### src/rtl/lcd_char_writer_pkg.sv
// Shared definitions for the HD44780 character writer: default timings,
// FSM encodings, power-on nibble/byte tables and command codes.
package lcd_char_writer_pkg;

  // Default timings in 50 MHz clock cycles
  localparam int T_POWERUP_DEF = 750000;
  localparam int T_4100US_DEF  = 205000;
  localparam int T_100US_DEF   = 5000;
  localparam int T_40US_DEF    = 2000;
  localparam int T_1640US_DEF  = 82000;
  localparam int T_1US_DEF     = 50;
  localparam int T_SETUP_DEF   = 2;
  localparam int T_EPULSE_DEF  = 12;
  localparam int T_HOLD_DEF    = 1;
  localparam int CNT_W_DEF     = 20;

  // HD44780 command codes
  localparam logic [7:0] CMD_CLEAR     = 8'h01;
  localparam logic [7:0] CMD_HOME      = 8'h02;
  localparam logic [7:0] CMD_HOME_ALT  = 8'h03;
  localparam logic [7:0] CMD_FUNC_SET  = 8'h28;
  localparam logic [7:0] CMD_ENTRY     = 8'h06;
  localparam logic [7:0] CMD_DISP_ON   = 8'h0C;

  // Writer FSM; the configuration bytes of the init sequence reuse the
  // WR_HI / WR_GAP / WR_LO / WAIT path while init_done is still 0.
  typedef enum logic [2:0] {
    ST_PWR_WAIT  = 3'd0,
    ST_INIT_NIB  = 3'd1,
    ST_INIT_WAIT = 3'd2,
    ST_IDLE      = 3'd3,
    ST_WR_HI     = 3'd4,
    ST_WR_GAP    = 3'd5,
    ST_WR_LO     = 3'd6,
    ST_WAIT      = 3'd7
  } wr_state_t;

  // Nibble strobe sequencer
  typedef enum logic [1:0] {
    SB_IDLE  = 2'd0,
    SB_SETUP = 2'd1,
    SB_EHIGH = 2'd2,
    SB_HOLD  = 2'd3
  } strobe_state_t;

  // 4-bit interface wake-up nibbles, sent one at a time
  function automatic logic [3:0] init_nibble(input logic [1:0] k);
    logic [3:0] n;
    case (k)
      2'd0:    n = 4'h3;
      2'd1:    n = 4'h3;
      2'd2:    n = 4'h3;
      2'd3:    n = 4'h2;
      default: n = 4'h3;
    endcase
    return n;
  endfunction

  // Full configuration bytes written after the wake-up nibbles
  function automatic logic [7:0] cfg_byte(input logic [1:0] j);
    logic [7:0] b;
    case (j)
      2'd0:    b = CMD_FUNC_SET;
      2'd1:    b = CMD_ENTRY;
      2'd2:    b = CMD_DISP_ON;
      2'd3:    b = CMD_CLEAR;
      default: b = CMD_CLEAR;
    endcase
    return b;
  endfunction

  // Clear and home commands need the long 1.64 ms execution wait
  function automatic logic needs_long_wait(input logic is_cmd, input logic [7:0] b);
    return is_cmd && ((b == CMD_CLEAR) || (b == CMD_HOME) || (b == CMD_HOME_ALT));
  endfunction

endpackage

### src/rtl/lcd_nibble_strobe.sv
// Drives one 4-bit transfer onto the LCD pins: SETUP (data valid, E low),
// EHIGH (E high), HOLD (E low, data held), then a one-cycle done pulse.
// Outside a transfer lcd_e, lcd_rs and lcd_d are all 0.
module lcd_nibble_strobe
  import lcd_char_writer_pkg::*;
#(
  parameter int CNT_W    = CNT_W_DEF,
  parameter int T_SETUP  = T_SETUP_DEF,
  parameter int T_EPULSE = T_EPULSE_DEF,
  parameter int T_HOLD   = T_HOLD_DEF
) (
  input  logic       clk,
  input  logic       rst,
  input  logic       start,
  input  logic       rs,
  input  logic [3:0] nibble,
  output logic       lcd_e,
  output logic       lcd_rs,
  output logic [3:0] lcd_d,
  output logic       done
);

  localparam logic [CNT_W-1:0] CNT_ZERO  = {CNT_W{1'b0}};
  localparam logic [CNT_W-1:0] CNT_ONE   = {{(CNT_W-1){1'b0}}, 1'b1};
  localparam logic [CNT_W-1:0] LD_SETUP  = CNT_W'(T_SETUP - 32'd1);
  localparam logic [CNT_W-1:0] LD_EPULSE = CNT_W'(T_EPULSE - 32'd1);
  localparam logic [CNT_W-1:0] LD_HOLD   = CNT_W'(T_HOLD - 32'd1);

  strobe_state_t    state, state_next;
  logic [CNT_W-1:0] cnt, cnt_next;
  logic             rs_next;
  logic [3:0]       d_next;
  logic             done_next;

  // Next-state, counter reload and next pin values for the strobe phases
  always_comb begin
    state_next = state;
    cnt_next   = (cnt != CNT_ZERO) ? cnt - CNT_ONE : cnt;
    rs_next    = lcd_rs;
    d_next     = lcd_d;
    done_next  = 1'b0;
    case (state)
      SB_IDLE: begin
        if (start) begin
          state_next = SB_SETUP;
          cnt_next   = LD_SETUP;
          rs_next    = rs;
          d_next     = nibble;
        end else begin
          rs_next = 1'b0;
          d_next  = 4'h0;
        end
      end
      SB_SETUP: begin
        if (cnt == CNT_ZERO) begin
          state_next = SB_EHIGH;
          cnt_next   = LD_EPULSE;
        end else begin
          state_next = SB_SETUP;
        end
      end
      SB_EHIGH: begin
        if (cnt == CNT_ZERO) begin
          state_next = SB_HOLD;
          cnt_next   = LD_HOLD;
        end else begin
          state_next = SB_EHIGH;
        end
      end
      SB_HOLD: begin
        if (cnt == CNT_ZERO) begin
          state_next = SB_IDLE;
          rs_next    = 1'b0;
          d_next     = 4'h0;
          done_next  = 1'b1;
        end else begin
          state_next = SB_HOLD;
        end
      end
      default: begin
        state_next = SB_IDLE;
        rs_next    = 1'b0;
        d_next     = 4'h0;
      end
    endcase
  end

  // State, counter and registered pin outputs; E follows the next state so it is glitch-free
  always_ff @(posedge clk) begin
    if (rst) begin
      state  <= SB_IDLE;
      cnt    <= CNT_ZERO;
      lcd_e  <= 1'b0;
      lcd_rs <= 1'b0;
      lcd_d  <= 4'h0;
      done   <= 1'b0;
    end else begin
      state  <= state_next;
      cnt    <= cnt_next;
      lcd_e  <= (state_next == SB_EHIGH);
      lcd_rs <= rs_next;
      lcd_d  <= d_next;
      done   <= done_next;
    end
  end

endmodule

### src/rtl/lcd_char_writer.sv
// HD44780 4-bit write-only driver. Runs the power-on init (wait, four wake-up
// nibbles, four config bytes), then accepts one byte per valid/ready handshake.
// Timing from the accept edge: the FSM stays out of IDLE for
// 2*(T_SETUP+T_EPULSE+T_HOLD) + T_1US + Twait + 4 cycles (one start and one
// done cycle per nibble), and wr_ready is high again on the following cycle.
// The gap with E low between two automatic strobes is
// T_HOLD + 1 + wait + 1 + T_SETUP. After reset PWR_WAIT spends one extra
// cycle loading its counter, so E stays low T_POWERUP + T_SETUP + 2 cycles.
module lcd_char_writer
  import lcd_char_writer_pkg::*;
#(
  parameter int T_POWERUP = T_POWERUP_DEF,
  parameter int T_4100US  = T_4100US_DEF,
  parameter int T_100US   = T_100US_DEF,
  parameter int T_40US    = T_40US_DEF,
  parameter int T_1640US  = T_1640US_DEF,
  parameter int T_1US     = T_1US_DEF,
  parameter int T_SETUP   = T_SETUP_DEF,
  parameter int T_EPULSE  = T_EPULSE_DEF,
  parameter int T_HOLD    = T_HOLD_DEF,
  parameter int CNT_W     = CNT_W_DEF
) (
  input  logic       clk,
  input  logic       rst,
  input  logic       wr_valid,
  input  logic [7:0] wr_data,
  input  logic       wr_is_cmd,
  output logic       wr_ready,
  output logic       init_done,
  output logic       lcd_e,
  output logic       lcd_rs,
  output logic       lcd_rw,
  output logic [3:0] lcd_d
);

  localparam logic [CNT_W-1:0] CNT_ZERO   = {CNT_W{1'b0}};
  localparam logic [CNT_W-1:0] CNT_ONE    = {{(CNT_W-1){1'b0}}, 1'b1};
  localparam logic [CNT_W-1:0] LD_POWERUP = CNT_W'(T_POWERUP - 32'd1);
  localparam logic [CNT_W-1:0] LD_4100    = CNT_W'(T_4100US - 32'd1);
  localparam logic [CNT_W-1:0] LD_100     = CNT_W'(T_100US - 32'd1);
  localparam logic [CNT_W-1:0] LD_40      = CNT_W'(T_40US - 32'd1);
  localparam logic [CNT_W-1:0] LD_1640    = CNT_W'(T_1640US - 32'd1);
  localparam logic [CNT_W-1:0] LD_1US     = CNT_W'(T_1US - 32'd1);

  wr_state_t        state, state_next;
  logic [CNT_W-1:0] cnt, cnt_next;
  logic [1:0]       step, step_next;
  logic             armed, armed_next;
  logic [7:0]       cur_byte, cur_byte_next;
  logic             cur_cmd, cur_cmd_next;
  logic             start, start_next;
  logic [3:0]       nibble, nibble_next;
  logic             nibble_rs, nibble_rs_next;
  logic             init_done_next;
  logic [1:0]       next_step;
  logic [7:0]       cfg_next;
  logic [CNT_W-1:0] init_wait_load;
  logic             strobe_done;

  assign next_step = step + 2'd1;
  assign cfg_next  = cfg_byte(next_step);
  assign lcd_rw    = 1'b0;

  // Wait after each wake-up nibble: 4.1 ms, 100 us, then 40 us twice
  always_comb begin
    case (step)
      2'd0:    init_wait_load = LD_4100;
      2'd1:    init_wait_load = LD_100;
      default: init_wait_load = LD_40;
    endcase
  end

  // Sequencing of init, handshake and byte writes; strobes start on state entry
  always_comb begin
    state_next     = state;
    cnt_next       = (cnt != CNT_ZERO) ? cnt - CNT_ONE : cnt;
    step_next      = step;
    armed_next     = armed;
    cur_byte_next  = cur_byte;
    cur_cmd_next   = cur_cmd;
    start_next     = 1'b0;
    nibble_next    = nibble;
    nibble_rs_next = nibble_rs;
    init_done_next = init_done;
    case (state)
      ST_PWR_WAIT: begin
        if (!armed) begin
          armed_next = 1'b1;
          cnt_next   = LD_POWERUP;
        end else if (cnt == CNT_ZERO) begin
          state_next     = ST_INIT_NIB;
          start_next     = 1'b1;
          nibble_next    = init_nibble(step);
          nibble_rs_next = 1'b0;
        end else begin
          state_next = ST_PWR_WAIT;
        end
      end
      ST_INIT_NIB: begin
        if (strobe_done) begin
          state_next = ST_INIT_WAIT;
          cnt_next   = init_wait_load;
        end else begin
          state_next = ST_INIT_NIB;
        end
      end
      ST_INIT_WAIT: begin
        if (cnt == CNT_ZERO) begin
          step_next      = next_step;
          start_next     = 1'b1;
          nibble_rs_next = 1'b0;
          if (step == 2'd3) begin
            state_next    = ST_WR_HI;
            cur_byte_next = cfg_next;
            cur_cmd_next  = 1'b1;
            nibble_next   = cfg_next[7:4];
          end else begin
            state_next  = ST_INIT_NIB;
            nibble_next = init_nibble(next_step);
          end
        end else begin
          state_next = ST_INIT_WAIT;
        end
      end
      ST_IDLE: begin
        if (wr_valid && wr_ready) begin
          state_next     = ST_WR_HI;
          cur_byte_next  = wr_data;
          cur_cmd_next   = wr_is_cmd;
          start_next     = 1'b1;
          nibble_next    = wr_data[7:4];
          nibble_rs_next = !wr_is_cmd;
        end else begin
          state_next = ST_IDLE;
        end
      end
      ST_WR_HI: begin
        if (strobe_done) begin
          state_next = ST_WR_GAP;
          cnt_next   = LD_1US;
        end else begin
          state_next = ST_WR_HI;
        end
      end
      ST_WR_GAP: begin
        if (cnt == CNT_ZERO) begin
          state_next     = ST_WR_LO;
          start_next     = 1'b1;
          nibble_next    = cur_byte[3:0];
          nibble_rs_next = !cur_cmd;
        end else begin
          state_next = ST_WR_GAP;
        end
      end
      ST_WR_LO: begin
        if (strobe_done) begin
          state_next = ST_WAIT;
          cnt_next   = needs_long_wait(cur_cmd, cur_byte) ? LD_1640 : LD_40;
        end else begin
          state_next = ST_WR_LO;
        end
      end
      ST_WAIT: begin
        if (cnt == CNT_ZERO) begin
          if (init_done) begin
            state_next = ST_IDLE;
          end else if (step == 2'd3) begin
            state_next     = ST_IDLE;
            init_done_next = 1'b1;
          end else begin
            state_next     = ST_WR_HI;
            step_next      = next_step;
            cur_byte_next  = cfg_next;
            cur_cmd_next   = 1'b1;
            start_next     = 1'b1;
            nibble_next    = cfg_next[7:4];
            nibble_rs_next = 1'b0;
          end
        end else begin
          state_next = ST_WAIT;
        end
      end
      default: begin
        state_next = ST_PWR_WAIT;
        armed_next = 1'b0;
      end
    endcase
  end

  // FSM registers; wr_ready is registered and high exactly while in IDLE
  always_ff @(posedge clk) begin
    if (rst) begin
      state     <= ST_PWR_WAIT;
      cnt       <= CNT_ZERO;
      step      <= 2'd0;
      armed     <= 1'b0;
      cur_byte  <= 8'h00;
      cur_cmd   <= 1'b0;
      start     <= 1'b0;
      nibble    <= 4'h0;
      nibble_rs <= 1'b0;
      init_done <= 1'b0;
      wr_ready  <= 1'b0;
    end else begin
      state     <= state_next;
      cnt       <= cnt_next;
      step      <= step_next;
      armed     <= armed_next;
      cur_byte  <= cur_byte_next;
      cur_cmd   <= cur_cmd_next;
      start     <= start_next;
      nibble    <= nibble_next;
      nibble_rs <= nibble_rs_next;
      init_done <= init_done_next;
      wr_ready  <= (state_next == ST_IDLE);
    end
  end

  lcd_nibble_strobe #(
    .CNT_W    (CNT_W),
    .T_SETUP  (T_SETUP),
    .T_EPULSE (T_EPULSE),
    .T_HOLD   (T_HOLD)
  ) u_strobe (
    .clk    (clk),
    .rst    (rst),
    .start  (start),
    .rs     (nibble_rs),
    .nibble (nibble),
    .lcd_e  (lcd_e),
    .lcd_rs (lcd_rs),
    .lcd_d  (lcd_d),
    .done   (strobe_done)
  );

endmodule
### config.mk
export PLATFORM = asap7
export DESIGN_NAME = lcd_char_writer
export DESIGN_NICKNAME = d
export VERILOG_FILES = /design/src/rtl/lcd_char_writer_pkg.sv /design/src/rtl/lcd_nibble_strobe.sv /design/src/rtl/lcd_char_writer.sv
export SDC_FILE = /design/constraint.sdc
export NUM_CORES = 1
export LEC_CHECK = 0
export BUFFER_PORTS_ARGS = -buffer_cell BUFx2_ASAP7_75t_R
export CAP_MARGIN = 0
export CORE_UTILIZATION = 45
export CORNER = BC
export DETAILED_ROUTE_END_ITERATION = 8
export PLACE_DENSITY_LB_ADDON = 0.25
export SLEW_MARGIN = 5
export SYNTH_ARGS = -nofsm -noshare
export SYNTH_HDL_FRONTEND = slang
export SYNTH_SLANG_ARGS = --single-unit
export TNS_END_PERCENT = 100
### constraint.sdc
# times in ps, capacitances in fF
create_clock -name clk -period 270 [get_ports clk]
set_clock_uncertainty 10 [all_clocks]
set_input_delay 13.5 -clock clk [delete_from_list [all_inputs] [get_ports clk]]
set_output_delay 13.5 -clock clk [all_outputs]
set_load 10 [all_outputs]
## After elaboration in Yosys (flattened, before gate mapping)

Index checks and enable logic that the tools add are counted.

| word-level totals | value |
|---|---|
| memories kept | 0 |
| ROM bits | 0 |
| bits in writable memories | 0 |
| logic and storage cells | 167 |
| bits of input ports | 12 |
| bits in latches | 0 |
| bits in registers | 72 |

| operators by class | value |
|---|---|
| add/sub/neg operators | 3 |
| equality and inequality tests | 31 |
| multiply operators | 0 |
| divide/modulo/power cells | 0 |
| reductions and logical operators | 28 |
| mux-type cells | 87 |
| bitwise logic cells | 1 |
| magnitude comparators | 0 |
| shift-type cells | 0 |

Operators by type and width:

| operator | count |
|---|---|
| 2-to-1 mux 20 bit | 9 |
| one-hot mux 20 bit (4 select lines) | 1 |
| one-hot mux 20 bit (3 select lines) | 1 |
| 2-to-1 mux 8 bit | 6 |
| 2-to-1 mux 4 bit | 11 |
| logical NOT 20 bit | 2 |
| nonzero test 20 bit | 2 |
| subtractor 20 x 1 -> 20 bit, second input constant | 2 |
| one-hot mux 18 bit (2 select lines) | 1 |
| one-hot mux 8 bit (4 select lines) | 1 |
| 2-to-1 mux 1 bit | 28 |
| one-hot mux 3 bit (8 select lines) | 1 |
| one-hot mux 4 bit (2 select lines) | 3 |
| one-hot mux 8 bit (3 select lines) | 1 |
| 2-to-1 mux 3 bit | 7 |
| one-hot mux 4 bit (5 select lines) | 1 |
| 2-to-1 mux 2 bit | 9 |
| != test 2 bit, second input constant | 9 |
| 2-to-1 mux 17 bit | 1 |
| == test 8 x 2 -> 1 bit, second input constant | 2 |
| == test 2 bit, second input constant | 7 |
| AND reduction 7 bit | 2 |
| == test 3 bit, second input constant | 4 |
| == test 3 x 2 -> 1 bit, second input constant | 3 |
| 25 further kinds | 36 |

## Logic depth before layout (Yosys ltp)

Gate-level depths: netlist of run 1.

| depth | value |
|---|---|
| word-level depth | 7 |
| mapped depth | 9 |
| gate-level depth less buffers | 6 |

## Cells and area by module

Synthesis of run 1 repeated with hierarchy kept, for this count alone.

| second synthesis, totals | value |
|---|---|
| cell total of the unflattened synthesis | 464 |
| area total of the unflattened synthesis | 61.119 um^2 |

By module, submodules not included:

| module | area an instance (um^2) | cells each | instances |
|---|---|---|---|
| lcd_char_writer | 40.503 | 319 | 1 |
| lcd_nibble_strobe | 20.616 | 145 | 1 |

## Least setup slack after synthesis of run 1

Ideal clock, no wire load.

| path | value |
|---|---|
| path kind | reg2reg |
| start | reg cnt[0] |
| end | reg cur_cmd |
| required time | 244.8 ps |
| data arrival time | 209.2 ps |
| cell stages (with the launch flop) | 10 |
| setup slack | 35.6 ps |
| period minus slack after synthesis | 234.4 ps |
| buffers on the path | 3 |
| cell sequence | DFFHQNx1 AND3x1 BUFx6f AND4x2 NAND3x2 AO221x1 BUFx6f BUFx12f NAND2x1 AND3x2 |

| on the way | value |
|---|---|
| longest elaborated chain between the ends | 3 |

Ends and longest elaborated chain:

| item | RTL line | text |
|---|---|---|
| start, declared | lcd_char_writer.sv:46 | `logic [CNT_W-1:0] cnt, cnt_next;` |
| start signal, assigned | lcd_char_writer.sv:206 | `cnt <= cnt_next;` |
| logical NOT 20 bit * | lcd_char_writer.sv:108, lcd_char_writer.sv:164 |  |
| != test 2 bit (no source line) | -- |  |
| AND reduction 7 bit (no source line) * | -- |  |
| end signal, assigned | lcd_char_writer.sv:210 | `cur_cmd <= cur_cmd_next;` |
| end, declared | lcd_char_writer.sv:50 | `logic cur_cmd, cur_cmd_next;` |

Mark *: on every way between the ends. The rest lies on a longest branch, timed or not.
A chain may end at the register's enable or synchronous reset.

## Final worst setup path of run 1

| path | value |
|---|---|
| start | reg cnt[9] |
| end | reg cur_byte[4] |

| on the way | value |
|---|---|
| longest elaborated chain between the ends | 3 |

Ends and longest elaborated chain:

| item | RTL line | text |
|---|---|---|
| logical NOT 20 bit * | lcd_char_writer.sv:108, lcd_char_writer.sv:164 |  |
| != test 2 bit (no source line) | -- |  |
| AND reduction 7 bit (no source line) * | -- |  |
| end signal, assigned | lcd_char_writer.sv:209 | `cur_byte <= cur_byte_next;` |
| end, declared | lcd_char_writer.sv:49 | `logic [7:0] cur_byte, cur_byte_next;` |

Marks and branches as above.

==> results of run 1 <==
cell families (layout without fill, tap and decap cells):
kind of cell           Yosys count  after routing  share of synthesized area, %
AND/OR/NAND/NOR                183            183                          29.8
AO/OA/AOI/OAI                  109            109                          20.6
flip-flops                      72             72                          35.8
buffers and inverters           65            110                          7.06
XOR/XNOR                        24             24                          6.64
other                            1              1                        0.0746
layout make-up:
cell class              count  share of cell area [%]
multi-input cells         316                    50.8
flip-flops and latches     72                    31.9
repair buffers             55                    6.56
clock buffers              16                    4.39
well taps                  82                    3.64
inverters                  39                    2.59
tie cells                   1                  0.0665
power breakdown:
part | switching (mW) | internal, mW
logic | 0.205 | 0.263
clock network | 0.153 | 0.290
registers | 0.0602 | 0.494
total | 0.418 | 1.05
registers in the layout (all words and copies together), names as in the netlist:
register / count
cur_byte: 8
armed: 1
u_strobe.lcd_e: 1
step: 2
start: 1
u_strobe.done: 1
u_strobe.lcd_d: 4
u_strobe.state: 2
nibble_rs: 1
init_done: 1
u_strobe.lcd_rs: 1
nibble: 4
cnt: 20
state: 3
cur_cmd: 1
wr_ready: 1
u_strobe.cnt: 20
Yosys cell counts (3+ instances only):
cell       n  area share (%)
NAND3x1    8             2.2
DFFHQNx1  72              36
OA211x2   14             2.8
OR3x1     17             2.5
NOR2x1    22             3.3
AO21x1    33             4.9
AOI21x1   18             3.6
AND4x1    13             2.3
AND3x1    38             5.7
AND5x1     3            0.60
OAI22x1    7             1.7
INVx1     39             2.9
BUFx3      4            0.60
NAND2x1   29             4.3
AO32x1     4            0.80
AO221x1    5             1.2
XNOR2x2   18             4.9
OR2x2      9             1.3
AOI211x1   3            0.90
OA21x2    21             3.7
BUFx2     17             2.1
XOR2x2     3            0.82
BUFx6f     4             1.0
AND2x2    33             4.9
cell usage in the layout (no fill, tap or decap), types with 2 or more instances in the layout:
| cell type | instances |
|---|---|
| BUFx2 | 39 |
| AND2x2 | 33 |
| AO22x1 | 2 |
| OA21x2 | 21 |
| AND4x1 | 13 |
| XNOR2x1 | 2 |
| OR3x1 | 17 |
| OA211x2 | 14 |
| XOR2x2 | 3 |
| NOR2x1 | 22 |
| XNOR2x2 | 18 |
| BUFx4 | 9 |
| AOI211x1 | 3 |
| INVx1 | 39 |
| BUFx12 | 2 |
| AO21x1 | 33 |
| NAND2x1 | 29 |
| NOR3x1 | 2 |
| AND5x1 | 3 |
| AO221x1 | 5 |
| AOI21x1 | 18 |
| NAND3x1 | 8 |
| BUFx24 | 3 |
| OAI22x1 | 7 |
| DFFHQNx1 | 72 |
| BUFx3 | 16 |
| OR2x2 | 9 |
| AO32x1 | 4 |
| AND3x1 | 38 |
| OR4x1 | 2 |
per-layer routing:
layer  GRT usage, %  vias to the layer above  routed length (um)
M7                0                        -                   0
M6                0                        0                   0
M5             2.79                        0                  26
M4             2.03                       22                  69
M3             14.8                      155                 512
M2             17.5                     2181                 454
M1                -                     1640                   -
how the worst max path moves through the flow:
| stage | start | end | slack (ps) | cells after the start |
|---|---|---|---|---|
| after floorplan | cnt[0] | cur_cmd | 36 | 9 |
| after global placement | cnt[3] | cnt[11] | 24 | 6 |
| after detailed placement | cnt[3] | cnt[11] | 19 | 6 |
| after CTS | cnt[9] | cur_byte[7] | 21 | 7 |
| after global routing | cnt[9] | cur_byte[7] | 11 | 7 |
| final | cnt[9] | cur_byte[4] | 18 | 7 |
worst register-to-register path: cells and delay by family, from the launching register on:
kind,cells,stage delay [ps]
simple gates,4,111
buf+inv,1,25
compound gates,2,47
flops,1,49
stage by stage:
| step | cell area [um^2] | util, % | cells | setup slack (ps) |
|---|---|---|---|---|
| 2_1_floorplan | 58.6 | - | 454 | 35.6 |
| 3_3_place_gp | 61.5 | 49.0 | 546 | 23.8 |
| 3_5_place_dp | 61.5 | 49.0 | 546 | 19.5 |
| 4_1_cts | 65.7 | 52.3 | 580 | 20.9 |
| 5_1_grt | 65.8 | 52.4 | 581 | 10.6 |
| 6_report | 65.8 | 52.4 | 581 | 18.4 |
==> impl_metrics.py, run 1 <==
metrics = {
    "logic_synthesis": {
        "ys.flop_type": "DFFHQNx1",
        "syn_nets": 466,
        "synth_area_um2": 58.6,
        "ys_ff_latch": 72,
        "synth_cells": 454,
        "synth.distinct_cells": 40,
        "async_flop_share_pct": 0,
        "syn_avg_cell_area_um2": 0.129,
        "yosysSeqAreaShare_pct": 35.8,
        "ys_warn_count": 1,
    },
    "global_routing": {
        "grt-ovfl-total": 0,
        "grt_pass1_vias": 3797,
        "grt_usage_pct": 7.58,
        "grt_start_max_net_pins": 27,
        "grt_pass1_wl_um": 1750,
    },
    "detailed_routing": {
        "routedWlPerCell_um": 1.83,
        "antenna_left": 0,
        "via_count": 3998,
        "drt-total-wl_um": 1060,
        "drt_iter0_markers": 65,
        "drt_first_pass_iters": 3,
        "drc": 0,
        "vias_per_cell": 6.88,
    },
    "cts": {
        "post_cts_resized": 0,
        "clk_pin_slew_ps": 19,
        "clk_path_buf_depth": 2,
        "holdBufCountCts": 18,
        "cts_sinks": 72,
        "cts_buffers": 9,
        "htreeDepth": 3,
        "cts_tree": "done",
        "cts_root_buf": "BUFx4",
        "clk-insertion-delay-late_ps": 49,
        "postCtsSetupBuffers": 0,
    },
    "timing": {
        "grt_setup_unrepaired": "no",
        "worst_pin_slew_ps": 74.8,
        "period_share_pct": 93.2,
        "whs_ps": 0.453,
        "setup_viol": 0,
        "hold_violations": 0,
        "finalCriticalPeriod_ps": 252,
        "maxSlewHeadroom_pct": 76.6,
        "maxSlewViolCount": 0,
        "setup_tns_ps": 0,
        "fmax_mhz": 3970,
    },
    "min_path": {
        "holdPathEnd": "cur_byte[5]",
        "min_from": "wr_data[5]",
        "hold_depth": 4,
        "hp-class": "in -> reg",
    },
    "layout": {
        "fin_nets": 506,
        "multiInputGateArea_um2": 33.4,
        "layout-drive-gt1-share_pct": 35.3,
        "seqCellArea_um2": 21.0,
        "antenna_cells": 0,
        "num-fill-cells": 649,
        "area_delta_synth_final_pct": 12.2,
    },
    "setup_path": {
        "end_kind": "flip-flop",
        "cp.buffers_inverters": 1,
        "ff2ff_setup_slack_ps": 18,
        "r2r_end": "cur_byte[4]",
        "arrival_ps": 280,
        "crit_path_top_delay_cell": "DFFHQNx1",
        "critical_path_class": "reg -> reg",
        "r2r_start": "cnt[9]",
        "crit_fanout": 13,
        "worst-r2r-cell-count": 7,
        "crit_chain": "AND4x1 -> AND4x2 -> NAND3x2 -> AO221x1 -> BUFx6f -> OR3x1 -> AOI21x1",
        "cp_data_required_time_ps": 298,
        "slowest_delay_ps": 49,
        "critPathTopFamily": "simple AND/OR/NAND/NOR gates",
        "start_kind": "flip-flop",
    },
    "floorplanning": {
        "die_h_um": 13.4,
        "num_io_pins": 21,
        "rows": 41,
        "die_width_um": 13.4,
        "initial_utilization_pct": 46.7,
        "die_area_um2": 180,
        "core_area_um2": 126,
    },
    "power_and_ir_drop": {
        "ir_drop_v": 0.00573,
        "powerDensity_nw_per_um2": 22300,
        "power_mw": 1.46,
        "leakagePower_nw": 43.8,
    },
    "place": {
        "hpwlAfterDp_um": 780,
        "gp_congestion": 0.574,
        "port-buffer-count": 19,
    },
    "status": {
        "status": "complete, no violations",
    },
    "run": {
        "drv_cap": 0,
    },
}
Note: power is estimated with default switching activity, not from simulation.
==> inputs of run 2 (changes only) <==
SYNTH_HIERARCHICAL = 1   (was default)
SYNTH_MINIMUM_KEEP_SIZE = 0   (was default)
==> impl_metrics.py, run 2 <==
metrics = {
    "timing": {
        "setup_viol": 0,
        "whs_ps": 3.37,
        "grt_setup_unrepaired": "no",
        "maxSlewViolCount": 0,
        "worst_pin_slew_ps": 85.4,
        "period_share_pct": 88.6,
        "setup_ws_ps": 30.9,
        "maxSlewHeadroom_pct": 73.3,
        "hold_violations": 0,
        "fmax_mhz": 4180,
        "setup_tns_ps": 0,
        "finalCriticalPeriod_ps": 239,
    },
    "place": {
        "hpwlAfterDp_um": 829,
        "port-buffer-count": 19,
        "dp.cells": 554,
        "gp_congestion": 0.527,
        "post-place-ws_ps": 32.4,
        "dpl_cell_area_um2": 63.7,
    },
    "layout": {
        "final_area_um2": 67.2,
        "final_cell_mix": "DFFHQNx1, AND2x2, BUFx2",
        "largestRegisters": "cnt (20), u_strobe/cnt (20), cur_byte (8)",
        "antenna_cells": 0,
        "fin_nets": 510,
        "layout-drive-gt1-share_pct": 40.2,
        "layoutNonFillerInstCount": 587,
        "num-fill-cells": 679,
        "area_delta_synth_final_pct": 9.88,
        "fin_util_pct": 51.0,
        "final_common_cell": "DFFHQNx1",
    },
    "logic_synthesis": {
        "ys_warn_count": 33,
        "async_flop_share_pct": 0,
        "ys.flop_type": "DFFHQNx1",
        "syn_nets": 476,
        "yosysTopAreaCell": "DFFHQNx1",
        "syn_avg_cell_area_um2": 0.132,
        "synth_top_area_share_pct": 34.4,
        "synth_most_common_cell": "DFFHQNx1",
        "yosysSeqAreaShare_pct": 34.4,
        "synth.distinct_cells": 40,
        "ys_ff_latch": 72,
        "synthTopCellsByArea": "DFFHQNx1, AND2x2, XNOR2x2",
        "synth_cells": 464,
        "synth_area_um2": 61.1,
        "netlist_top_cells_count": "DFFHQNx1, AND2x2, INVx1, OA21x2, AO21x1",
    },
    "power_and_ir_drop": {
        "power_mw": 1.43,
        "internal_power_mw": 0.982,
        "switching_share_pct": 31.4,
        "powerDensity_nw_per_um2": 21300,
        "leakagePower_nw": 44.7,
        "switchingPower_mw": 0.450,
        "ir_drop_v": 0.00784,
        "combPwrFrac_pct": 37.6,
        "seqPwrFrac_pct": 38.2,
        "clockPowerShare_pct": 24.2,
    },
    "status": {
        "status": "complete, no violations",
    },
    "setup_path": {
        "arrival_ps": 270,
        "crit_fanout": 17,
        "end_kind": "flip-flop",
        "start_kind": "flip-flop",
        "cp_data_required_time_ps": 301,
        "critical_path_class": "reg -> reg",
    },
    "floorplanning": {
        "initial_utilization_pct": 46.4,
        "die_h_um": 13.7,
        "die_width_um": 13.7,
        "core_area_um2": 132,
        "rows": 42,
        "die_area_um2": 186,
        "num_io_pins": 21,
    },
    "cts": {
        "cts_sinks": 72,
        "htreeDepth": 3,
        "cts_root_buf": "BUFx4",
        "clk-insertion-delay-late_ps": 49,
        "cts_buffers": 9,
        "clk_pin_slew_ps": 18,
        "clk_path_buf_depth": 2,
        "cts_tree": "done",
        "postCtsSetupBuffers": 0,
    },
    "global_routing": {
        "grt_util_m4_pct": 2.10,
        "grt_pass1_vias": 3921,
        "grt_usage_pct": 7.76,
        "grt-ovfl-total": 0,
        "grt_start_max_net_pins": 30,
        "use_m3_pct": 15.4,
        "m2_usage_pct": 18.1,
        "busiest_layer": "M2",
        "grt_pass1_wl_um": 1830,
    },
    "detailed_routing": {
        "drt-total-wl_um": 1140,
        "antenna_left": 0,
        "vias_per_cell": 7.42,
        "drc": 0,
        "drt_iter0_markers": 58,
        "drt_first_pass_iters": 3,
        "via_count": 4357,
        "routedWlPerCell_um": 1.94,
    },
    "run": {
        "drv_cap": 0,
    },
    "min_path": {
        "hp-class": "in -> reg",
    },
}
-- run 2: cell count changes after synthesis, moves of 7 or more --
| cell | delta |
|---|---|
| AND3x1 | -13 |
| AND2x2 | +10 |
| OA21x2 | +10 |
| AOI211x1 | +8 |
| AND5x1 | +7 |
-- run 2: layer usage --
layer  share of wire [%]  wire [um]  vias to the layer above
M7                     0          0                        -
M6                     0          0                        0
M5                   2.2         25                        0
M4                   7.2         82                       30
M3                    50        568                      208
M2                    41        465                     2389
M1                     -          -                     1730
-- run 2: cell type report --
type,count,area [um^2],area share (%)
multi-input combinational,333,36.5,54.4
sequential,72,21.0,31.3
timing repair buffer,44,3.32,4.95
tap,84,2.45,3.65
clock buffer,12,1.82,2.71
inverter,37,1.65,2.45
clock inverter,4,0.365,0.543
tie,1,0.0437,0.0651
-- run 2: critical path, stage by stage, from the launching register on --
cell,delay (ps)
DFFHQNx1,52
AND4x1,41
AND3x4,35
AO21x1,39
AND5x1,35
AO21x1,13
-- run 2: path summary, 6_finish.rpt --
kind                    from           to  slack [ps]  depth (start not counted)
setup reg to reg      cnt[0]  cur_byte[7]          31                          5
setup / recovery      cnt[0]  cur_byte[7]          31                          5
hold / removal    wr_data[0]  cur_byte[0]           3                          5
hold reg to reg    nibble_rs    nibble_rs          31                          1
-- run 2: logic make-up after synthesis --
logic type	synth area share [%]
other cells	0.0716
xor+xnor	6.30
buf+inv	5.84
flops	34.4
compound gates	24.0
simple gates	29.4
-- run 2: timing repair --
item | 4_1_cts | 5_1_grt
hold endpoints to repair | 19 | 1
resized for setup | 0 | 0
hold buffers | 16 | 1
setup endpoints to repair | 0 | 0
-- run 2: power groups by stage --
stage / Combinational [mW] / Clock, mW / Sequential (mW)
final: 0.538 / 0.347 / 0.547
after global placement: 0.528 / 0 / 0.561
after CTS: 0.539 / 0.352 / 0.547
after detailed placement: 0.531 / 0 / 0.562
after global routing: 0.560 / 0.364 / 0.551
after floorplan: 0.504 / 0 / 0.550
==> inputs of run 3 (changes only) <==
CELL_PAD_IN_SITES_DETAIL_PLACEMENT = 0   (was default)
CELL_PAD_IN_SITES_GLOBAL_PLACEMENT = 1   (was default)
CTS_BUF_LIST = BUFx8_ASAP7_75t_R   (was default)
==> impl_metrics.py, run 3 (same netlist as run 2, synthesis figures left out) <==
metrics = {
    "power_and_ir_drop": {
        "ir_drop_v": 0.00943,
        "powerDensity_nw_per_um2": 21200,
        "leakagePower_nw": 44.4,
    },
    "timing": {
        "period_share_pct": 87.7,
        "setup_viol": 0,
        "whs_ps": 1.16,
        "maxSlewViolCount": 0,
        "hold_violations": 0,
        "finalCriticalPeriod_ps": 237,
        "worst_pin_slew_ps": 68.8,
        "setup_tns_ps": 0,
        "fmax_mhz": 4220,
        "grt_setup_unrepaired": "no",
        "maxSlewHeadroom_pct": 78.5,
    },
    "floorplanning": {
        "die_width_um": 13.7,
        "num_io_pins": 21,
        "die_area_um2": 186,
        "core_area_um2": 132,
        "initial_utilization_pct": 46.4,
        "rows": 42,
        "die_h_um": 13.7,
    },
    "setup_path": {
        "slowest_delay_ps": 50,
        "cpMostUsedCell": "AO21x1",
        "critPathTopFamily": "simple AND/OR/NAND/NOR gates",
        "start_kind": "flip-flop",
        "critical_path_class": "reg -> reg",
        "arrival_ps": 261,
        "crit_fanout": 17,
        "crit_chain": "AND4x1 -> AND3x4 -> AO21x1 -> AND5x1 -> AO21x1",
        "cp.buffers_inverters": 0,
        "end_kind": "flip-flop",
        "cp_data_required_time_ps": 294,
        "crit_path_top_delay_cell": "DFFHQNx1",
    },
    "global_routing": {
        "grt_usage_pct": 7.91,
        "grt_pass1_wl_um": 1860,
        "grt_start_max_net_pins": 18,
        "grt_pass1_vias": 3932,
        "grt-ovfl-total": 0,
    },
    "min_path": {
        "hp-class": "in -> reg",
    },
    "layout": {
        "fin_nets": 506,
        "final_common_cell": "DFFHQNx1",
        "num-fill-cells": 679,
        "final_cell_mix": "DFFHQNx1, AND2x2, INVx1",
        "fin_util_pct": 50.8,
        "largestRegisters": "cnt (20), u_strobe/cnt (20), cur_byte (8)",
        "area_delta_synth_final_pct": 9.35,
        "antenna_cells": 0,
        "layoutNonFillerInstCount": 583,
        "layout-drive-gt1-share_pct": 39.5,
    },
    "place": {
        "hpwlAfterDp_um": 832,
        "dp.cells": 554,
        "gp_congestion": 0.555,
        "port-buffer-count": 19,
    },
    "detailed_routing": {
        "drt_first_pass_iters": 4,
        "drt-total-wl_um": 1140,
        "routedWlPerCell_um": 1.96,
        "vias_per_cell": 7.26,
        "drt_iter0_markers": 70,
        "via_count": 4232,
        "drc": 0,
        "antenna_left": 0,
    },
    "cts": {
        "cts_root_buf": "BUFx8",
        "clk_pin_slew_ps": 13,
        "clk_path_buf_depth": 2,
        "cts_buffers": 9,
        "cts_sinks": 72,
        "htreeDepth": 3,
        "cts_tree": "done",
        "clk-insertion-delay-late_ps": 42,
    },
    "status": {
        "status": "complete, no violations",
    },
    "run": {
        "drv_cap": 0,
    },
}
-- run 3: worst paths after layout --
check	from	to	slack, ps	cells after the start
max reg2reg	cnt[0]	cur_byte[7]	33	5
min	wr_data[7]	cur_byte[7]	1	4
max	cnt[0]	cur_byte[7]	33	5
min reg2reg	nibble[1]	nibble[1]	31	1
-- run 3: metrics by stage --
| step | cell area, um^2 | power, mW | setup slack [ps] |
|---|---|---|---|
| 2_1_floorplan | 61.1 | 1.05 | 55.5 |
| 3_3_place_gp | 63.7 | 1.09 | 34.9 |
| 3_5_place_dp | 63.7 | 1.09 | 32.7 |
| 4_1_cts | 66.8 | 1.43 | 37.7 |
| 5_1_grt | 66.8 | 1.47 | 27.7 |
| 6_report | 66.8 | 1.42 | 33.2 |
-- run 3: final cells by class --
class,instances,area (um^2),share of cell area (%)
repair buffers,40,3.03,4.54
multi-input cells,333,36.5,54.6
well taps,84,2.45,3.66
tie cells,1,0.0437,0.0654
clock inverters,7,0.583,0.873
flip-flops and latches,72,21.0,31.4
clock buffers,9,1.57,2.36
inverters,37,1.65,2.47
-- run 3: worst min-delay path, stage by stage --
cell	delay [ps]
BUFx2	11
BUFx2	13
AND5x1	15
AO21x1	12
-- run 3: layer usage --
| metal | track usage [%] | wire [um] | share of wire [%] |
|---|---|---|---|
| M3 | 14.9 | 534 | 47 |
| M7 | 0 | 0 | 0 |
| M2 | 18.7 | 504 | 44 |
| M6 | 0 | 0 | 0 |
| M5 | 1.78 | 17 | 1.5 |
| M4 | 3.21 | 85 | 7.4 |
-- run 3: power by group --
group          internal, mW  switching (mW)  leakage (nW)
registers             0.486          0.0622          11.7
logic                 0.309           0.229          30.9
clock network         0.166           0.167          1.79
total                 0.961           0.458          44.4
-- run 3: what timing repair did --
action	CTS	global route
hold endpoints to repair	16	0
setup buffers	0	0
hold buffers	13	0
gates resized for setup	0	0
